File: config.mk
export PLATFORM = asap7
export DESIGN_NAME = color_arbiter_flat
export DESIGN_NICKNAME = d
export VERILOG_FILES = /design/src/rtl/color_arbiter_pkg.sv /design/src/rtl/color_arbiter_if.sv /design/src/rtl/color_arbiter_rr_picker.sv /design/src/rtl/color_arbiter.sv /design/src/flat_wrapper.sv
export SDC_FILE = /design/constraint.sdc
export NUM_CORES = 1
export LEC_CHECK = 0
export BUFFER_PORTS_ARGS = -buffer_cell BUFx2_ASAP7_75t_R
export CAP_MARGIN = 0
export CELL_PAD_IN_SITES_DETAIL_PLACEMENT = 1
export CELL_PAD_IN_SITES_GLOBAL_PLACEMENT = 2
export CORE_ASPECT_RATIO = 0.9
export CORE_MARGIN = 1
export CORE_UTILIZATION = 37
export CORNER = WC
export CTS_CLUSTER_SIZE = 30
export DETAILED_ROUTE_END_ITERATION = 10
export PLACE_DENSITY = 0.95
export SLEW_MARGIN = 20
export SYNTH_ARGS = -nofsm -noshare
export SYNTH_HDL_FRONTEND = slang
export SYNTH_SLANG_ARGS = --single-unit
File: constraint.sdc
# times in ps, capacitances in fF
create_clock -name clk -period 550 [get_ports clk]
set_input_delay 110 -clock clk [delete_from_list [all_inputs] [get_ports clk]]
set_output_delay 110 -clock clk [all_outputs]
set_load 0.5 [all_outputs]
File: src/rtl/color_arbiter_pkg.sv
// Shared types and codes for the colour arbiter: shadow colour, controller
// states, command codes and the Color FSM output encodings.
package color_pkg;

  typedef enum logic {
    BLUE = 1'h0,
    RED  = 1'h1
  } Color_state;

  typedef enum logic [1:0] {
    IDLE,
    ISSUE,
    SETTLE
  } CtrlState;

  localparam logic [1:0] CMD_HOLD   = 2'h0;
  localparam logic [1:0] CMD_TOGGLE = 2'h1;

  localparam logic [1:0] OUT_BLUE = 2'h1;
  localparam logic [1:0] OUT_RED  = 2'h2;

endpackage

File: src/rtl/color_arbiter_if.sv
// Requester handshake plus the shared Color FSM connection; the arbiter
// takes the slave view, the requester/FSM side takes the master view.
interface color_arbiter_if #(
  parameter int NUM_REQ = 4
);
  localparam int IDX_W = (NUM_REQ > 1) ? $clog2(NUM_REQ) : 1;

  logic [NUM_REQ-1:0]   req_valid;
  logic [2*NUM_REQ-1:0] req_cmd;
  logic [NUM_REQ-1:0]   req_ready;
  logic [1:0]           fsm_in;
  logic [1:0]           fsm_out;
  logic [IDX_W-1:0]     grant_id;
  logic                 busy;
  logic                 color;
  logic                 color_err;

  modport master (
    output req_valid, req_cmd, fsm_out,
    input  req_ready, fsm_in, grant_id, busy, color, color_err
  );

  modport slave (
    input  req_valid, req_cmd, fsm_out,
    output req_ready, fsm_in, grant_id, busy, color, color_err
  );
endinterface

File: src/rtl/color_arbiter_rr_picker.sv
// Combinational round-robin picker: first set request at or after ptr_i,
// wrapping past the top index.
module rr_picker #(
  parameter int NUM_REQ = 4,
  parameter int IDX_W   = 2
) (
  input  logic [NUM_REQ-1:0] req_i,
  input  logic [IDX_W-1:0]   ptr_i,
  output logic [NUM_REQ-1:0] grant_o,
  output logic [IDX_W-1:0]   idx_o
);

  int               slot;
  logic [IDX_W-1:0] slotIdx;
  logic             found;

  always_comb begin
    grant_o = '0;
    idx_o   = '0;
    found   = 1'b0;
    slot    = 0;
    slotIdx = '0;
    for (int k = 0; k < NUM_REQ; k++) begin
      slot = int'(ptr_i) + k;
      if (slot >= NUM_REQ) slot = slot - NUM_REQ;
      slotIdx = IDX_W'(slot);
      if (!found && req_i[slotIdx]) begin
        found            = 1'b1;
        grant_o[slotIdx] = 1'b1;
        idx_o            = slotIdx;
      end
    end
  end

endmodule

File: src/rtl/color_arbiter.sv
// Round-robin sequencer for a shared two-state Color FSM: issues one command
// per grant, waits out a settle window, and checks the FSM against a shadow.
module color_arbiter
  import color_pkg::*;
#(
  parameter int NUM_REQ     = 4,
  parameter int HOLD_CYCLES = 2
) (
  input logic            clk,
  input logic            rst,
  color_arbiter_if.slave bus
);

  localparam int IDX_W = (NUM_REQ > 1) ? $clog2(NUM_REQ) : 1;
  localparam int CNT_W = 4;

  CtrlState         state_q;
  logic [IDX_W-1:0] ptr_q;
  logic [IDX_W-1:0] grantId_q;
  logic [1:0]       fsmIn_q;
  logic             busy_q;
  Color_state       color_q;
  logic             colorErr_q;
  logic [CNT_W-1:0] settleCnt_q;

  logic [NUM_REQ-1:0] winOneHot;
  logic [IDX_W-1:0]   winIdx;
  logic [IDX_W-1:0]   ptr_d;
  logic [1:0]         selCmd;
  logic [1:0]         fsmOutExp;

  rr_picker #(
    .NUM_REQ(NUM_REQ),
    .IDX_W  (IDX_W)
  ) u_picker (
    .req_i  (bus.req_valid),
    .ptr_i  (ptr_q),
    .grant_o(winOneHot),
    .idx_o  (winIdx)
  );

  assign ptr_d     = (winIdx == IDX_W'(NUM_REQ - 1)) ? '0 : winIdx + 1'b1;
  assign selCmd    = bus.req_cmd[{winIdx, 1'b0} +: 2];
  assign fsmOutExp = (color_q == RED) ? OUT_RED : OUT_BLUE;

  // Ready is the only combinational output; it is gated by reset so nothing
  // is accepted while the block is held.
  assign bus.req_ready = (rst && state_q == IDLE) ? winOneHot : '0;
  assign bus.fsm_in    = fsmIn_q;
  assign bus.grant_id  = grantId_q;
  assign bus.busy      = busy_q;
  assign bus.color     = color_q;
  assign bus.color_err = colorErr_q;

  always_ff @(posedge clk or negedge rst) begin
    if (!rst) begin
      state_q     <= IDLE;
      ptr_q       <= '0;
      grantId_q   <= '0;
      fsmIn_q     <= CMD_HOLD;
      busy_q      <= 1'b0;
      color_q     <= RED;
      colorErr_q  <= 1'b0;
      settleCnt_q <= '0;
    end else begin
      case (state_q)
        IDLE: begin
          // The FSM is only compared while idle, so settle transients never flag.
          if (bus.fsm_out != fsmOutExp) colorErr_q <= 1'b1;
          if (|bus.req_valid) begin
            fsmIn_q   <= selCmd;
            grantId_q <= winIdx;
            ptr_q     <= ptr_d;
            busy_q    <= 1'b1;
            state_q   <= ISSUE;
          end
        end
        ISSUE: begin
          if (fsmIn_q == CMD_TOGGLE) color_q <= (color_q == RED) ? BLUE : RED;
          fsmIn_q     <= CMD_HOLD;
          settleCnt_q <= CNT_W'(HOLD_CYCLES - 1);
          state_q     <= SETTLE;
        end
        SETTLE: begin
          if (settleCnt_q == '0) begin
            busy_q  <= 1'b0;
            state_q <= IDLE;
          end else begin
            settleCnt_q <= settleCnt_q - 1'b1;
          end
        end
        default: state_q <= IDLE;
      endcase
    end
  end

endmodule
File: src/flat_wrapper.sv
// flat-port wrapper written by rule: the top's interface ports become plain ports
module color_arbiter_flat import color_pkg::*;
#(
  parameter int NUM_REQ     = 4,
  parameter int HOLD_CYCLES = 2
)
  (clk, rst, bus_req_valid, bus_req_cmd, bus_fsm_out, bus_req_ready, bus_fsm_in, bus_grant_id, bus_busy, bus_color, bus_color_err);
  color_arbiter_if #(.NUM_REQ(NUM_REQ)) bus_i ();
  input logic clk;
  input logic rst;
  input wire logic [$bits(bus_i.req_valid)-1:0] bus_req_valid;
  input wire logic [$bits(bus_i.req_cmd)-1:0] bus_req_cmd;
  input wire logic [$bits(bus_i.fsm_out)-1:0] bus_fsm_out;
  output wire logic [$bits(bus_i.req_ready)-1:0] bus_req_ready;
  output wire logic [$bits(bus_i.fsm_in)-1:0] bus_fsm_in;
  output wire logic [$bits(bus_i.grant_id)-1:0] bus_grant_id;
  output wire logic [$bits(bus_i.busy)-1:0] bus_busy;
  output wire logic [$bits(bus_i.color)-1:0] bus_color;
  output wire logic [$bits(bus_i.color_err)-1:0] bus_color_err;
  assign bus_i.req_valid = bus_req_valid;
  assign bus_i.req_cmd = bus_req_cmd;
  assign bus_i.fsm_out = bus_fsm_out;
  assign bus_req_ready = bus_i.req_ready;
  assign bus_fsm_in = bus_i.fsm_in;
  assign bus_grant_id = bus_i.grant_id;
  assign bus_busy = bus_i.busy;
  assign bus_color = bus_i.color;
  assign bus_color_err = bus_i.color_err;
  color_arbiter #(.NUM_REQ(NUM_REQ), .HOLD_CYCLES(HOLD_CYCLES)) u_core (.clk(clk), .rst(rst), .bus(bus_i));
endmodule
==> results.md <==
* Pre-antenna DRT Iters at 2
* Layout Skew at 5.282 ps
* Die Wd at 8.543 microns
* Worst reg2reg path depth at 5
* Area share of the largest cell type after synthesis at 39.88%
* #FFs+latches synth at 15
* Fmax at 1.878 GHz
* Overall Power at 0.1349 mW
* RR Endpoint: u_core.bus.fsm_in[0]
* Synthesized area at 14.26 sq um
* Setup WS post-layout at 17.42 ps
* Crit path time final at 532.6 ps
* Max-slew violations at 0
* DR iter-0 viols at 64
* Final HPWL DP at 250.5 microns
* Synth area leaders: DFFASRHQNx1, AO21x1, INVx1, AND3x1, OA211x2
* Via count at 1145
* Nets at 165
* R2R setup slack at 155 ps
* Reg clk slew, reported paths at 42 ps
* Area leader, netlist: DFFASRHQNx1
* Max VDD drop at 1.959 mV
* Slew headroom at 55.77%
* Worst-Skew Late Latency at 64 ps
* Synth Flop Type: DFFASRHQNx1
* CP Data Required Time at 440 ps
* Ys async rst share at 100.0%
* Place WS at 74.40 ps
* Filler cells at 274
* Largest driver fanout on the critical path at 6
* DRC viols at 0
* DIE HEIGHT at 7.889 microns
* Cell area power density at 7437 nW/um^2
* Antenna Nets Post-Route at 0
* Clk buf depth at 2
* CTS tree: built
* WHS at 48.50 ps
* Final WL at 311 microns
* Fin area at 18.14 sq um
* Hold crit path type: input port to async pin
* Sequential share of the synthesized area at 39.88%
* Antenna cells at 0
* Synthesis-to-finish area growth at 27.20%
* DR WL/cell at 1.637 microns
* Post-DP Area at 17.85 sq um
* Gr usage total at 6.337%
* IO Pins at 27
* Slowest-stage cell, CP: DFFASRHQNx1
* Worst setup EP type: output pin
* Pin count of the biggest net entering global routing at 17
* Initial Util at 38.81%
* Final period util at 96.83%
* Routed wl M3 at 154 microns
* Final setup violation count at 0
* Mean Syn Cell Area at 0.1345 sq um
* Status: complete, no violations
* Cell chosen for the clock root: BUFx2
* M4 WL post-DR at 27 microns
* Rows at 21
* Die Area at 67.40 sq um
* H-tree depth at 1
* Critical Path AT at 423 ps
* # resized after CTS at 0
* Setup TNS at 0 ps
* CP Cell Sequence: INVx1 -> AOI221x1 -> OAI21x1 -> AND3x1 -> BUFx2
* Max-cap violations at 0
* Number of setup buffers added after CTS at 0
* Leak pwr at 165.9 nW
* Synth cell types at 26
* Worst Max-Slew Pin Slew at 141.5 ps
* Share of cells above drive strength 1 at 37.16%
* First-pass GRT wire length at 525 microns
* Vias in the first global route at 1187
* M2 WL at 109 microns
* Final hold violations at 0
* Core area at 36.74 sq um
* Num CTS Buffers at 3
* PortBufs at 26
* Hold buffer count at CTS at 0
* Vias per cell at 6.026
* Reg2Reg Launch Point: u_core.ptr_q[1]
* Grt total ovfl at 0
* Syn Inst Count at 106
* WS Path Type: flop to output pin
* Worst setup SP type: flop
* Ys Warns at 1
* Placer Congestion at 0.4741
* RSZ-0062 raised after global routing: no
* Critical path's largest stage delay at 128 ps
* Clock sink count at 15
[Yosys cell counts, drive strengths merged (3+ instances only)]
cell type  count
INV           22
DFFASRHQN     15
AO21          12
AND3           9
OA211          6
OA21           6
OAI21          4
AND4           3
BUF            3
NOR2           3
OR3            3
[cells by family (layout without fill, tap and decap cells)]
family / count (synthesis) / in the layout / share of synthesized area, %
simple gates: 25 / 25 / 17.69
flops: 15 / 15 / 39.88
xor+xnor: 2 / 2 / 2.249
buf+inv: 25 / 53 / 8.793
fa+ha+maj: 1 / 1 / 0.9202
compound gates: 37 / 37 / 30.16
other cells: 1 / 15 / 0.3067
[worst max path at each step]
stage / from / slack [ps] / to
after CTS: u_core.ptr_q[1] / 14 / bus_req_ready[2]
after global routing: u_core.ptr_q[1] / 2 / bus_req_ready[2]
after floorplan: u_core.ptr_q[1] / 151 / bus_req_ready[2]
final: u_core.ptr_q[1] / 17 / bus_req_ready[2]
after detailed placement: bus_req_valid[1] / 74 / bus_req_ready[2]
after global placement: bus_req_valid[1] / 85 / bus_req_ready[2]
[metrics by stage]
step	instances	util [%]
floorplan	120	-
global placement	186	48.57
detailed placement	186	48.57
CTS	190	49.37
global route	190	49.37
finish	190	49.37
[critical path: cells and delay by family (launching register included)]
family / cells / cell delay, ps
flops: 1 / 128
compound gates: 2 / 114
buf+inv: 2 / 66
simple gates: 1 / 50
[state kept, by name (all words and copies together) (netlist names)]
name and flops:
u_core.settleCnt_q 4, u_core.state_q 2, u_core.bus.color 1, u_core.bus.fsm_in 2
u_core.bus.busy 1, u_core.ptr_q 2, u_core.bus.grant_id 2, u_core.bus.color_err 1
[cells in the final DEF (no fill, tap or decap)]
master	instances
AOI211x1	2
AO22x1	1
OA21x2	6
AND4x1	3
NAND3x2	1
BUFx2	31
AND2x4	1
AO21x1	12
MAJx2	1
AND3x1	9
OR2x2	2
OAI21x1	4
OA211x2	6
AO32x1	1
NAND2x1	2
OA22x2	1
OR4x2	1
XNOR2x2	2
INVx1	21
NOR2x1	3
OR3x1	3
AOI221x1	2
TIEHIx1	15
AO221x2	2
INVx6	1
DFFASRHQNx1	15
[where the power goes]
part	internal, mW	total (mW)	switching [mW]
combinational	0.0372	0.0749	0.0375
clock	0.00574	0.0137	0.00792
sequential	0.0358	0.0463	0.0105
[final cells by class]
class | instances | area (sq um) | share of cell area, %
Clock buffer | 4 | 0.2916 | 1.608
Inverter | 22 | 1.035 | 5.707
Multi-Input combinational cell | 65 | 7.275 | 40.11
Sequential cell | 15 | 5.686 | 31.35
Tap cell | 42 | 1.225 | 6.752
Tie cell | 15 | 0.6561 | 3.617
Timing Repair Buffer | 27 | 1.968 | 10.85
[layer usage]
metal  track usage (%)  vias up  share of wire (%)
M7                   0        -                  0
M6                   0        0                  0
M5               3.154        0                6.4
M4               2.448       19                8.7
M3               12.78       60                 50
M2               12.75      628                 35
M1                   -      438                  -
No activity file was read; power rests on OpenSTA's default activity.
